==> config.mk <==
export PLATFORM = ihp-sg13g2
export DESIGN_NAME = l2_write_queue
export DESIGN_NICKNAME = d
export VERILOG_FILES = /design/src/rtl/l2_write_queue.sv
export SDC_FILE = /design/constraint.sdc
export NUM_CORES = 1
export LEC_CHECK = 0
export BUFFER_PORTS_ARGS = -buffer_cell sg13g2_buf_4
export CORE_MARGIN = 24
export CORE_UTILIZATION = 35
export DETAILED_ROUTE_END_ITERATION = 10
export PLACE_DENSITY = 0.64
export SETUP_SLACK_MARGIN = 0.5
export SLEW_MARGIN = 20
export SYNTH_ARGS = -nofsm -noshare
export SYNTH_HDL_FRONTEND = slang
export SYNTH_SLANG_ARGS = --single-unit
==> constraint.sdc <==
create_clock -name CLK -period 3 [get_ports CLK]
set_clock_uncertainty 0.05 [all_clocks]
set_input_delay 0.45 -clock CLK [delete_from_list [all_inputs] [get_ports CLK]]
set_output_delay 0.45 -clock CLK [all_outputs]
set_load 0.05 [all_outputs]
==> src/rtl/l2_write_queue.sv <==
// L2 write-side sequencer: in-order queue, paced write-port issue, read alias flag.
// Define L2_WRQ_COALESCE_EN to merge repeat writes into the newest queued entry.
module l2_write_queue #(
    parameter int DEPTH = 4,
    parameter int GAP   = 1
) (
    input  logic        CLK,
    input  logic        nRST,
    input  logic        ReqValid,
    output logic        ReqReady,
    input  logic [1:0]  ReqCmd,
    input  logic [25:0] ReqA,
    input  logic [31:0] ReqD,
    input  logic [3:0]  ReqM,
    input  logic [25:0] RDA,
    output logic        PendHit,
    output logic [25:0] WRA,
    output logic [31:0] WRD,
    output logic [3:0]  WRM,
    output logic        TS,
    output logic        WR,
    output logic        CLR,
    output logic        ALL,
    output logic        Busy
);

    localparam int AW = $clog2(DEPTH);

    localparam logic [1:0] S_IDLE  = 2'd0;
    localparam logic [1:0] S_ISSUE = 2'd1;
    localparam logic [1:0] S_GAP   = 2'd2;

    localparam logic [1:0] CMD_WR     = 2'b00;
    localparam logic [1:0] CMD_FILL   = 2'b01;
    localparam logic [1:0] CMD_INVALL = 2'b11;

    localparam logic [2:0] GAP_LD = (GAP > 0) ? 3'(GAP - 1) : 3'd0;

    logic [1:0]    q_cmd [DEPTH];
    logic [25:0]   q_a   [DEPTH];
    logic [31:0]   q_d   [DEPTH];
    logic [3:0]    q_m   [DEPTH];

    logic [AW:0]   wp;
    logic [AW:0]   rp;
    logic [AW:0]   cnt;
    logic [AW-1:0] wi;
    logic [AW-1:0] ri;
    logic [AW-1:0] off;
    logic [1:0]    state;
    logic [2:0]    gcnt;
    logic [1:0]    cur_cmd;
    logic          full;
    logic          empty;
    logic          pop;
    logic          acc;
    logic          push;
    logic          merge;

    assign wi    = wp[AW-1:0];
    assign ri    = rp[AW-1:0];
    assign cnt   = wp - rp;
    assign empty = (wp == rp);
    assign full  = cnt[AW];
    assign pop   = (state == S_IDLE) && !empty;
    assign acc   = ReqValid && ReqReady;
    assign push  = acc && !merge;
    assign Busy  = !empty || (state != S_IDLE);

`ifdef L2_WRQ_COALESCE_EN
    logic [AW-1:0] ni;
    logic          elig;
    logic [31:0]   mdat;

    assign ni = wi - AW'(1);

    // the head being popped this edge can no longer absorb data
    assign elig = (ReqCmd == CMD_WR) && !empty &&
                  (q_cmd[ni] == CMD_WR) && (q_a[ni] == ReqA) &&
                  !(pop && (cnt == (AW+1)'(1)));

    assign merge    = ReqValid && elig;
    assign ReqReady = !full || elig;

    always_comb begin
        mdat = q_d[ni];
        for (int b = 0; b < 4; b++) begin
            if (ReqM[b]) mdat[8*b +: 8] = ReqD[8*b +: 8];
        end
    end

    always_ff @(posedge CLK) begin
        if (push) begin
            q_cmd[wi] <= ReqCmd;
            q_a[wi]   <= ReqA;
            q_d[wi]   <= ReqD;
            q_m[wi]   <= (ReqCmd == CMD_FILL) ? 4'hF : ReqM;
        end else if (merge) begin
            q_d[ni] <= mdat;
            q_m[ni] <= q_m[ni] | ReqM;
        end
    end
`else
    assign merge    = 1'b0;
    assign ReqReady = !full;

    always_ff @(posedge CLK) begin
        if (push) begin
            q_cmd[wi] <= ReqCmd;
            q_a[wi]   <= ReqA;
            q_d[wi]   <= ReqD;
            q_m[wi]   <= (ReqCmd == CMD_FILL) ? 4'hF : ReqM;
        end
    end
`endif

    always_ff @(posedge CLK or negedge nRST) begin
        if (!nRST) begin
            wp      <= '0;
            rp      <= '0;
            state   <= S_IDLE;
            gcnt    <= 3'd0;
            cur_cmd <= 2'b00;
            WRA     <= 26'd0;
            WRD     <= 32'd0;
            WRM     <= 4'd0;
            TS      <= 1'b0;
            WR      <= 1'b0;
            CLR     <= 1'b0;
            ALL     <= 1'b0;
        end else begin
            if (push) wp <= wp + 1'b1;
            TS  <= 1'b0;
            WR  <= 1'b0;
            CLR <= 1'b0;
            ALL <= 1'b0;
            case (state)
                S_IDLE: begin
                    if (pop) begin
                        rp      <= rp + 1'b1;
                        cur_cmd <= q_cmd[ri];
                        WRA     <= q_a[ri];
                        WRD     <= q_d[ri];
                        WRM     <= q_m[ri];
                        WR      <= !q_cmd[ri][1];
                        TS      <= (q_cmd[ri] == CMD_FILL);
                        CLR     <= q_cmd[ri][1];
                        ALL     <= (q_cmd[ri] == CMD_INVALL);
                        state   <= S_ISSUE;
                    end
                end
                S_ISSUE: begin
                    if (GAP > 0) begin
                        state <= S_GAP;
                        gcnt  <= GAP_LD;
                    end else begin
                        state <= S_IDLE;
                    end
                end
                S_GAP: begin
                    if (gcnt == 3'd0) state <= S_IDLE;
                    else gcnt <= gcnt - 3'd1;
                end
                default: state <= S_IDLE;
            endcase
        end
    end

    always_comb begin
        PendHit = 1'b0;
        off     = '0;
        for (int i = 0; i < DEPTH; i++) begin
            off = AW'(i) - ri;
            if ({1'b0, off} < cnt) begin
                if (q_cmd[i] == CMD_INVALL) PendHit = 1'b1;
                if (!q_cmd[i][1] && (q_a[i] == RDA)) PendHit = 1'b1;
            end
        end
        if (state == S_ISSUE) begin
            if (cur_cmd == CMD_INVALL) PendHit = 1'b1;
            if (!cur_cmd[1] && (WRA == RDA)) PendHit = 1'b1;
        end
    end

endmodule

* After elaboration in Yosys (flattened, before gate mapping)
Memories as Yosys holds them, arrays and structs flattened. A register that Yosys moved wholly into a read port is not among the register bits. Index checks and enable logic that the tools add are counted.
Operators by class: add/subtract/negate cells 8, equal/unequal tests 19, reductions and logical operators 26, multiplexer cells 31, order comparisons 4
Operator list (number):
- $eq A26 B26 Y1 | 5
- $mux W1 | 25
- $eq A2 B2 Y1 const B | 7
- $lt A2 B3 Y1 | 4
- $logic_not A1 Y1 | 11
- $logic_and A1 B1 Y1 | 7
- $add A3 B1 Y3 const B | 2
- $eq A2 B1 Y1 const B | 3
- $ne A2 B2 Y1 const B | 3
- $pmux W2 S3 | 1
- $pmux W3 S2 | 1
- $reduce_and A2 Y1 | 3
- $mux W2 | 2
- $mux W4 | 1
- $reduce_bool A2 Y1 | 2
- $sub A1 B2 Y2 const A | 2
- $sub A2 B2 Y2 const A | 2
- $eq A3 B3 Y1 | 1
- $logic_not A3 Y1 | 1
- $mux W3 | 1
- $sub A3 B1 Y3 const B | 1
- $sub A3 B3 Y3 | 1
- $logic_not A2 Y1 | 1
- $logic_or A1 B1 Y1 | 1
Word-level totals: word-level logic and storage cells 101, bits in writable memories 256, output and inout port bits 69, memories kept 4, register bits 17
Memory list:
- q_d | words 4, bits a word 32, read ports 1, clocked after memory_dff 1, write ports 1, line 41 | logic [31:0] q_d [DEPTH];
- q_a | words 4, bits a word 26, read ports 5, clocked after memory_dff 1, write ports 1, line 40 | logic [25:0] q_a [DEPTH];
- q_m | words 4, bits a word 4, read ports 1, clocked after memory_dff 1, write ports 1, line 42 | logic [3:0] q_m [DEPTH];
- q_cmd | words 4, bits a word 2, read ports 5, clocked after memory_dff 0, write ports 1, line 39 | logic [1:0] q_cmd [DEPTH];

* Depth between registers and ports, before layout
Gate-level depths: netlist (run 1). An unclocked memory read counts as a cell.
depth in word-level cells 17, mapped depth 11, depth with buffers taken out 7

* Worst setup path before layout (run 1)
OpenSTA, ideal clock, no wires.
kind input-to-output, from input port RDA[23], to output port PendHit, arrival time 1.404 ns, stages 7, required time 2.500 ns, path slack 1.096 ns, path through buf_1 -> xor2_1 -> nor4_1 -> nand4_1 -> nor4_1 -> nor3_1 -> nand4_1
On the way: word-level cells in the longest chain between the ends 16, elaborated cells on any way between the ends 24
Ends and longest elaborated chain:
- start: declaration | line 15 | input logic [25:0] RDA,
- $eq A26 B26 Y1 | line 176 | if (!q_cmd[i][1] && (q_a[i] == RDA)) PendHit = 1'b1;
- $logic_and A1 B1 Y1 | line 176
- $mux W1 | line 176
- $mux W1 | line 174 | if ({1'b0, off} < cnt) begin
- $mux W1 | line 175 | if (q_cmd[i] == CMD_INVALL) PendHit = 1'b1;
- $mux W1 | line 176
- $mux W1 | line 174
- $mux W1 | line 175
- $mux W1 | line 176
- $mux W1 | line 174
- $mux W1 | line 175
- $mux W1 | line 176
- $mux W1 | line 174
- $mux W1 | line 180 | if (cur_cmd == CMD_INVALL) PendHit = 1'b1;
- $mux W1 | line 181 | if (!cur_cmd[1] && (WRA == RDA)) PendHit = 1'b1;
- $mux W1 (*) | line 179 | if (state == S_ISSUE) begin
- end: declaration | line 16 | output logic PendHit,
Mark *: on every way between the ends. The rest lies on a longest branch, timed or not.

* Final worst setup path (run 1)
from register wp[1], to output port PendHit
On the way: word-level cells in the longest chain between the ends 15, elaborated cells on any way between the ends 18
Ends and longest elaborated chain:
- start: declaration | line 44 | logic [AW:0] wp;
- start signal: assignment | line 132 | if (push) wp <= wp + 1'b1;
- $sub A3 B3 Y3 (*) | line 62 | assign cnt = wp - rp;
- $lt A2 B3 Y1 | line 174
- $mux W1 | line 174
- $mux W1 | line 175
- $mux W1 | line 176
- $mux W1 | line 174
- $mux W1 | line 175
- $mux W1 | line 176
- $mux W1 | line 174
- $mux W1 | line 175
- $mux W1 | line 176
- $mux W1 (*) | line 174
- $mux W1 | line 180
- $mux W1 | line 181
- $mux W1 (*) | line 179
Marked as above.

==> results.json, run 1 <==
{
  "wl_per_cell_um": 38.5,
  "grt_start_max_net_pins": 9,
  "critPathArrivalTime_ns": 1.82,
  "yosysTopAreaCellShare_pct": 57.1,
  "grt_pass1_wl_um": 87700,
  "root_buffer": "buf_16",
  "num_rows": 75,
  "share_seq_of_total_power_pct": 47.7,
  "powerDensity_nw_per_um2": 614,
  "cts_tree": "built",
  "synthToLayoutAreaGrowth_pct": 22.7,
  "yosys-top-cells-area": "dfrbpq_1, mux2_1, mux4_1",
  "endpoint": "PendHit",
  "grt_use_total_pct": 7.04,
  "fillerInstances": 4582,
  "required_ns": 2.50,
  "first_global_vias": 10700,
  "path_clk_slew_ns": 0.02,
  "routabilityCongestion": 0.527,
  "syn_inst": 1082,
  "io_pins": 162,
  "path_class": "flop to primary output",
  "yosysMostFrequentCell": "dfrbpq_1",
  "run_status": "finished clean",
  "hold_class": "flop to flop",
  "rr_worst_depth": 9,
  "worstSetupStartpoint": "wp[1]$_DFFE_PN0P_",
  "ir_drop_mv": 10.1,
  "yosysSeqAreaShare_pct": 57.1,
  "routed_wl_um": 60300,
  "drtIter0Drc": 374,
  "intPower_mw": 16.0,
  "yosysTopAreaCell": "dfrbpq_1",
  "multi_input_area_sq_um": 11300,
  "yosysWarnings": 1,
  "postRouteAntennaNets": 0,
  "hold_viol": 0,
  "start_kind": "flop",
  "drv_cap": 0,
  "finalCriticalPeriod_ns": 2.32,
  "ys_ff_latch": 335,
  "clock_latency_ns": 0.28,
  "drv_slew": 0,
  "clockBufferDepth": 3,
  "setup_viol": 0,
  "drv_fanout": 0,
  "grt_remaining_overflow": 0,
  "rsz0062_at_grt": "false",
  "dp.final_hpwl_um": 47800,
  "synthTopCellsByCount": "dfrbpq_1, mux2_1, xor2_1, mux4_1, buf_1",
  "crit_fanout": 7,
  "clock_power_share_pct": 19.1,
  "drc": 0,
  "r2r-start": "wp[1]$_DFFE_PN0P_",
  "fin_nets": 1651,
  "start_util_pct": 35.4,
  "htreeDepth": 3,
  "diodes": 0,
  "synthDistinctLibCells": 32,
  "utilization_pct": 43.5,
  "cts_buffers": 51,
  "drive_gt1_share_pct": 14.5,
  "tap_cells": 0,
  "slew-limit-headroom_pct": 78.6,
  "dieArea_sq_um": 112000,
  "p_sw_mw": 5.70,
  "die_h_um": 334,
  "clock_sinks": 335,
  "fmaxAchievable_mhz": 430,
  "r2r_slack_ns": 0.85,
  "combinationalPowerShare_pct": 33.2,
  "grt_antenna_before_repair": 0,
  "synth_ff_type": "dfrbpq_1",
  "syn-cell-area_sq_um": 28700,
  "finalCritPeriodShare_pct": 77.5,
  "regArea_sq_um": 16400,
  "p_sw_share_pct": 26.3,
  "critical_path.endpoint_type": "primary output",
  "leakagePower_nw": 3140,
  "fp.dieW_um": 334,
  "core_area_sq_um": 81100,
  "tns_ns": 0,
  "worst_pin_slew_ns": 0.538,
  "r2r-end": "q_a[2][13]$_DFFE_PP_",
  "syn-mean-instance-area_sq_um": 26.6,
  "viasPerCell": 6.06,
  "num_vias": 9472,
  "drtPass1Iterations": 6,
  "io_buffers": 161
}
cell families after synthesis:
kind of cell	share of synthesized area (%)
AOI/OAI and AO/OA	1.09
xor gates and xnor gates	6.97
buffers and inverters	3.42
DFF	57.1
muxes	27.6
other	0.0253
and+or+nand+nor	3.74
placed cells by master (no fill, tap or decap), drive strengths merged:
cell type,count
and3,1
nand3,7
or2,1
nor2,11
xor2,111
tiehi,256
and2,3
a21o,1
buf,311
nand2b,7
xnor2,27
inv,8
a21oi,5
a22oi,3
nor2b,5
dfrbpq,335
nor3,5
mux2,303
nand4,14
or4,2
o21ai,24
nor4,27
and4,2
mux4,64
nand2,30
flip-flops by register name (all words and copies together) (netlist names), 4 cells and up:
name and cells:
q_cmd 8, WRM 4, WRA 26, q_d 128, q_a 104, WRD 32, q_m 16
layout make-up:
| cell class | count | share of cell area (%) |
|---|---|---|
| inverter | 7 | 0.113 |
| clock buffer | 57 | 7.33 |
| tie | 256 | 5.27 |
| sequential | 335 | 46.6 |
| timing repair buffer | 254 | 8.58 |
| multi-input combinational | 653 | 32.1 |
| clock inverter | 1 | 0.0154 |
through the flow:
step	std cells	hold WS, ns	instance area, sq um	power (mW)	setup WS, ns
3_3_place_gp	1503	0.221	32600	17.5	0.641
6_report	1563	0.231	35300	21.7	0.676
4_1_cts	1561	0.234	35200	21.8	0.508
2_1_floorplan	1337	0.212	30600	15.4	1.10
5_1_grt	1563	0.242	35300	22.6	0.509
3_5_place_dp	1503	0.226	32600	17.6	0.656
power by group through the flow:
stage               Sequential, mW  Clock (mW)  Combinational [mW]
floorplan                     10.6           0                4.82
global placement              10.4           0                7.18
detailed placement            10.4           0                7.20
CTS                           10.4        4.18                7.26
global route                  10.5        4.36                7.71
finish                        10.3        4.15                7.18
worst max-delay path, cell delays in order (launching register included):
cell,delay (ns)
dfrbpq_2,0.21
nand2b_2,0.14
a21oi_2,0.10
xor2_1,0.15
buf_4,0.13
o21ai_1,0.11
a22oi_1,0.11
nand4_1,0.37
buf_4,0.22
layer usage:
layer   track usage (%)  wire, um  vias up
Metal4           0.0531      1240        0
Metal2             16.7     30900     4426
Metal3             11.9     28100      117
Metal5                0         0        -
Metal1                -         -     4929
worst min path at each step:
stage / from / end / slack [ns] / cells after the start
global placement: q_m[3][0]$_DFFE_PP_ / q_m[3][0]$_DFFE_PP_ / 0.22 / 2
finish: q_m[3][3]$_DFFE_PP_ / q_m[3][3]$_DFFE_PP_ / 0.23 / 2
detailed placement: q_m[2][2]$_DFFE_PP_ / q_m[2][2]$_DFFE_PP_ / 0.23 / 2
floorplan: q_m[1][0]$_DFFE_PP_ / q_m[1][0]$_DFFE_PP_ / 0.21 / 2
CTS: q_m[2][2]$_DFFE_PP_ / q_m[2][2]$_DFFE_PP_ / 0.23 / 2
global route: q_m[1][2]$_DFFE_PP_ / q_m[1][2]$_DFFE_PP_ / 0.24 / 2
timing repair:
action,in CTS,in global routing
setup endpoints to repair,1,1
endpoints found under the hold margin,0,0
resized for setup,2,3
hold buffers,0,0
pin swaps,1,1
setup buffers,0,2
(Power assumes the default switching activity.)
==> inputs of run 2 (changes only) <==
- ABC_AREA: default -> 1
- PLACE_DENSITY: 0.64 -> 0.66
- clock period: 3 -> 1.9 ns (I/O delays scaled with it)
==> run 2 against run 1 <==
- the flow now finishes with violations (setup timing)
- critical path depth rose by 11
- global-route usage rose by 1.4 points
- setup slack got worse by 0.68 ns
- clock-buffer cell count did not move
- critical endpoint is now q_d[2][10]$_DFFE_PP_
- largest cell class unchanged
- largest power group is now combinational logic
==> results.json, run 2 <==
{
  "wl_metal4_um": 2860,
  "diodes": 0,
  "core_area_sq_um": 86100,
  "htreeDepth": 3,
  "routed_wl_um": 80800,
  "grt_remaining_overflow": 0,
  "finalCritPeriodShare_pct": 100,
  "yosys-top-cells-area": "dfrbpq_1, nand2_1, nor2_1",
  "worst_pin_slew_ns": 0.323,
  "fmaxAchievable_mhz": 524,
  "drv_cap": 0,
  "num_rows": 77,
  "synth_compound_area_share_pct": 17.0,
  "postLayoutSetupSlackWorst_ns": -0.00828,
  "yosysTopAreaCellShare_pct": 53.6,
  "place_ws_ns": -0.0658,
  "grt_pass1_wl_um": 114000,
  "synthDistinctLibCells": 27,
  "dieArea_sq_um": 118000,
  "dp_cells": 2424,
  "synth_comb_area_leader": "compound AO/OA/AOI/OAI gates",
  "clock_sinks": 335,
  "synthToLayoutAreaGrowth_pct": 44.3,
  "drtPass1Iterations": 5,
  "synthMuxAreaShare_pct": 1.13,
  "syn_inst": 1944,
  "clock_latency_ns": 0.28,
  "ir_drop_mv": 19.5,
  "worstSetupStartpoint": "rp[0]$_DFFE_PN0P_",
  "finalCriticalPeriod_ns": 1.91,
  "yosysSeqAreaShare_pct": 53.6,
  "start_util_pct": 35.6,
  "io_pins": 162,
  "num_vias": 15100,
  "rsz0062_at_grt": "true",
  "hold_class": "input port to flop",
  "yosysWarnings": 1,
  "powerDensity_nw_per_um2": 880,
  "synthSimpleGateAreaFrac_pct": 16.9,
  "die_h_um": 344,
  "drive_gt1_share_pct": 28.4,
  "r2r-start": "rp[0]$_DFFE_PN0P_",
  "root_buffer": "buf_16",
  "critPathArrivalTime_ns": 2.01,
  "grt_start_max_net_pins": 9,
  "synth_xor_area_share_pct": 2.75,
  "reg_top3": "q_d x128, q_a x104, WRD x32",
  "path_clk_slew_ns": 0.03,
  "leakagePower_nw": 3050,
  "final_cell_mix": "dfrbpq_1, tiehi, nand2_1",
  "io_buffers": 161,
  "viasPerCell": 5.84,
  "start_kind": "flop",
  "top_register": "q_d",
  "drc": 0,
  "setup_viol": 4,
  "cts_hold_buf": 0,
  "fin_cells": 2595,
  "cts_buffers": 51,
  "fin_nets": 2683,
  "syn-cell-area_sq_um": 30600,
  "required_ns": 2.00,
  "grt_antenna_before_repair": 0,
  "dp.final_hpwl_um": 61100,
  "yosysMostFrequentCell": "dfrbpq_1",
  "wl_metal2_um": 40700,
  "ys_ff_latch": 335,
  "syn-mean-instance-area_sq_um": 15.8,
  "drv_slew": 0,
  "path_class": "flop to flop",
  "first_global_vias": 15000,
  "drtIter0Drc": 984,
  "hold_viol": 0,
  "run_status": "complete, but fails checks",
  "crit_fanout": 8,
  "fp.dieW_um": 344,
  "fillerInstances": 4666,
  "yosysTopAreaCell": "dfrbpq_1",
  "grt_use_total_pct": 8.42,
  "violations": "setup timing",
  "final_common_cell": "dfrbpq_1",
  "routabilityCongestion": 0.523,
  "critical_path.endpoint_type": "flop",
  "synth_ff_type": "dfrbpq_1",
  "wl_metal3_um": 37200,
  "wl_per_cell_um": 31.1,
  "synthTopCellsByCount": "dfrbpq_1, nand2_1, nor2_1, o21ai_1, a21oi_1",
  "clockBufferDepth": 3,
  "cts_tree": "built",
  "largest_register_ffs": 128,
  "holdCritStartpoint": "ReqA[18]",
  "slew-limit-headroom_pct": 87.1,
  "postRouteAntennaNets": 0,
  "tap_cells": 0,
  "drv_fanout": 0
}
## run 2: cell types whose count changed in the layout (fill, tap and decap cells not counted), sizes merged, moves of 64 or more
cell and change:
nand2 +302, mux4 -64, nor2 +278, xor2 -94
a21oi +194, buf +211, inv +166, o21ai +196
mux2 -284
## run 2: through the flow
step	total power, mW	cell area [sq um]	setup TNS (ns)	util, %	hold slack [ns]
2_1_floorplan	23.4	33300	0	-	0.214
3_3_place_gp	26.9	35300	-0.0196	41.0	0.227
3_5_place_dp	27.2	35300	-0.0692	41.0	0.231
4_1_cts	35.4	39900	0	46.4	0.0487
5_1_grt	40.6	44200	-18.44	51.3	0.0318
6_report	38.9	44200	-0.0232	51.3	0.110
## run 2: where the power goes
group,switching (mW),internal (mW)
registers,1.75,14.4
logic,8.06,8.14
clock network,2.22,4.36
## run 2: area by class of cell
type / instances / area (sq um) / share of cell area [%]
clock buffers: 57 / 2590 / 5.85
inverters: 173 / 963 / 2.18
multi-input cells: 1308 / 12900 / 29.1
repair buffers: 465 / 9480 / 21.5
flip-flops and latches: 335 / 16400 / 37.2
clock inverters: 1 / 5.44 / 0.0123
tie cells: 256 / 1860 / 4.21
## run 2: worst paths after layout
check / end / slack [ns] / depth (start not counted)
max in group asynchronous: WRD[27]$_DFFE_PN0P_ / 1.15 / 3
worst max register to register: q_d[2][10]$_DFFE_PP_ / -0.008 / 19
min in group asynchronous: WRA[3]$_DFFE_PN0P_ / 0.17 / 1
worst min-delay path: q_a[0][18]$_DFFE_PP_ / 0.11 / 3
worst max-delay path: q_d[2][10]$_DFFE_PP_ / -0.008 / 19
worst min register to register: q_d[1][5]$_DFFE_PP_ / 0.23 / 2
## run 2: logic make-up (layout without fill, tap and decap cells)
family	Yosys count	count (layout)
AO/OA/AOI/OAI	539	539
other	1	256
multiplexers	19	19
buffers and inverters	300	696
AND/OR/NAND/NOR	692	692
XOR/XNOR	58	58
flip-flops	335	335
## run 2: metal layers
layer	share of wire (%)	vias up	GRT usage, %
Metal2	50	7021	19.6
Metal3	46	462	14.5
Metal4	3.5	7	0.115
Metal1	-	7658	-
Metal5	0.059	-	0
## run 2: timing repair
item,CTS,global route
setup buffers,54,59
setup endpoints to repair,331,330
pin swaps,15,20
gates resized for setup,217,434
## run 2: critical path, stage by stage, from the launching register on
cell and delay (ns):
dfrbpq_2 0.22, nand2_2 0.08, nand2_2 0.04, o21ai_1 0.08, xnor2_1 0.15, buf_1 0.12, buf_1 0.08, buf_2 0.07
buf_2 0.07, nand2_2 0.08, buf_1 0.10, nor3_2 0.10, buf_2 0.11, buf_8 0.08, buf_16 0.07, buf_16 0.06
buf_16 0.07, buf_16 0.07, nor2_2 0.03, a21oi_2 0.05
==> inputs of run 3 (changes only) <==
- CORE_UTILIZATION: 35 -> 54
- HOLD_SLACK_MARGIN: default -> 0.02
- PLACE_DENSITY: 0.66 -> 0.9
==> run 3 against run 2 <==
- the run still ends with setup timing unresolved
- highest routed layer unchanged
- final area up 6.3%
- sequential power up 4%
- sequential share of layout area down 2.1 points
- largest power group unchanged
- critical path depth down 8
- critical endpoint is now PendHit
==> results.json, run 3 (synthesized netlist as in run 2, its figures left out) <==
{
  "core_area_sq_um": 55800,
  "grt_start_max_net_pins": 9,
  "critical_path.endpoint_type": "primary output",
  "clock_power_share_pct": 14.5,
  "reg_top3": "q_d x128, q_a x104, WRD x32",
  "clock_sinks": 335,
  "fin_cells": 2619,
  "worst_pin_slew_ns": 0.299,
  "whs_path_depth": 3,
  "fp.dieW_um": 286,
  "grt_antenna_before_repair": 0,
  "grt_remaining_overflow": 0,
  "drv_cap": 0,
  "hold_class": "input port to flop",
  "worst_path_max_delay_cell": "nor3_1",
  "drv_slew": 0,
  "cts_buffers": 51,
  "grt_pass1_wl_um": 140000,
  "rsz0062_at_grt": "true",
  "p_sw_mw": 15.9,
  "ir_drop_mv": 17.5,
  "viasPerCell": 7.79,
  "diodes": 0,
  "r2r-end": "q_d[1][30]$_DFFE_PP_",
  "hold_viol": 0,
  "root_buffer": "buf_8",
  "final_cell_mix": "dfrbpq_1, tiehi, o21ai_1",
  "r2r_slack_ns": -0.15,
  "clockBufferDepth": 3,
  "critPathMaxStageDelay_ns": 0.25,
  "drc": 0,
  "cts_hold_buf": 0,
  "drtIter0Drc": 3193,
  "rr_worst_depth": 14,
  "fillerInstances": 1273,
  "drive_gt1_share_pct": 36.0,
  "run_status": "complete, but fails checks",
  "die_h_um": 286,
  "critPathArrivalTime_ns": 1.85,
  "largest_register_ffs": 128,
  "p_sw_share_pct": 35.6,
  "htreeDepth": 3,
  "crit_buf_inv": 1,
  "synthToLayoutAreaGrowth_pct": 53.3,
  "num_vias": 20400,
  "slew-limit-headroom_pct": 88.1,
  "clock_latency_ns": 0.35,
  "tap_cells": 0,
  "num_rows": 62,
  "first_global_vias": 17400,
  "io_buffers": 161,
  "crit_fanout": 3,
  "fin_nets": 2707,
  "r2r-start": "rp[1]$_DFFE_PN0P_",
  "routabilityCongestion": 0.550,
  "postLayoutSetupSlackWorst_ns": -0.286,
  "worstSetupStartpoint": "q_a[3][7]$_DFFE_PP_",
  "postRouteAntennaNets": 0,
  "finalCritPeriodShare_pct": 115,
  "holdCritStartpoint": "ReqD[5]",
  "leakagePower_nw": 1240,
  "dieArea_sq_um": 81900,
  "utilization_pct": 84.2,
  "setup_viol": 155,
  "dp.final_hpwl_um": 56800,
  "wl_per_cell_um": 48.2,
  "routed_wl_um": 126000,
  "dp_cells": 2432,
  "finalCriticalPeriod_ns": 2.19,
  "share_seq_of_total_power_pct": 37.4,
  "intPower_mw": 28.9,
  "required_ns": 1.56,
  "start_kind": "flop",
  "hold-path-endpoint": "q_d[0][5]$_DFFE_PP_",
  "grt_use_total_pct": 15.0,
  "fmaxAchievable_mhz": 458,
  "powerDensity_nw_per_um2": 954,
  "worstPathCellList": "xor2_1 > nor3_1 > nand2_1 > nor2_1 > nand2_1 > nor2_2 > nor2b_1 > nor2b_1 > nor2_2 > nand2_2 > buf_8",
  "top_register": "q_d",
  "start_util_pct": 54.9,
  "path_delay_family": "simple AND/OR/NAND/NOR gates",
  "drtPass1Iterations": 8,
  "io_pins": 162,
  "path_clk_slew_ns": 0.03,
  "combinationalPowerShare_pct": 48.2,
  "path_class": "flop to primary output",
  "violations": "setup timing",
  "final_common_cell": "dfrbpq_1",
  "cts_tree": "built",
  "drv_fanout": 0
}
==> run 3: layer usage <==
layer   track usage [%]  wire [um]  vias to the layer above
Metal5            0.122       1570                        -
Metal4             3.91      26100                      301
Metal3             21.0      46200                     2840
Metal2             37.3      52200                     9569
Metal1                -          -                     7699
==> run 3: power by group through the flow <==
| stage | Combinational [mW] | Sequential (mW) | Clock (mW) |
|---|---|---|---|
| after floorplan | 7.06 | 16.3 | 0 |
| after global placement | 10.5 | 15.8 | 0 |
| after detailed placement | 11.0 | 16.0 | 0 |
| after CTS | 14.9 | 16.0 | 6.10 |
| after global routing | 22.1 | 16.8 | 6.60 |
| final | 21.6 | 16.8 | 6.48 |
==> run 3: timing repair <==
| action | in CTS | in global routing |
|---|---|---|
| gates cloned | 0 | 0 |
| setup endpoints to repair | 332 | 329 |
| setup buffers | 71 | 58 |
| gates resized for setup | 533 | 417 |
| pin swaps | 36 | 55 |
==> run 3: worst min-delay path: stages <==
cell and delay, ns:
buf_4 0.06, nand2_2 0.03, o21ai_1 0.03
==> run 3: how the worst max path moves through the flow <==
stage,end,slack (ns),depth (start not counted)
floorplan,q_m[2][0]$_DFFE_PP_,0.14,11
global placement,PendHit,0.08,15
detailed placement,q_d[1][23]$_DFFE_PP_,0.007,12
CTS,PendHit,0.11,12
global route,PendHit,-0.32,14
finish,PendHit,-0.29,11
==> run 3: stage by stage <==
step	setup TNS, ns	setup WS, ns	total power, mW	cell area (sq um)	hold WS [ns]
final	-7.30	-0.286	44.8	47000	0.0576
after global routing	-22.46	-0.320	45.6	47000	0.0295
after CTS	0	0.110	37.0	42800	0.0456
after detailed placement	0	0.00709	26.9	35400	0.232
after global placement	0	0.0806	26.3	35400	0.226
after floorplan	0	0.143	23.4	33300	0.214
==> run 3: layout make-up <==
class                   count  area (sq um)  share of cell area [%]
tie cells                 256          1860                    3.96
multi-input cells        1308         13500                    28.6
flip-flops and latches    335         16500                    35.1
clock inverters             1          5.44                  0.0116
clock buffers              57          2390                    5.09
repair buffers            489         11800                    25.1
inverters                 173          1010                    2.15
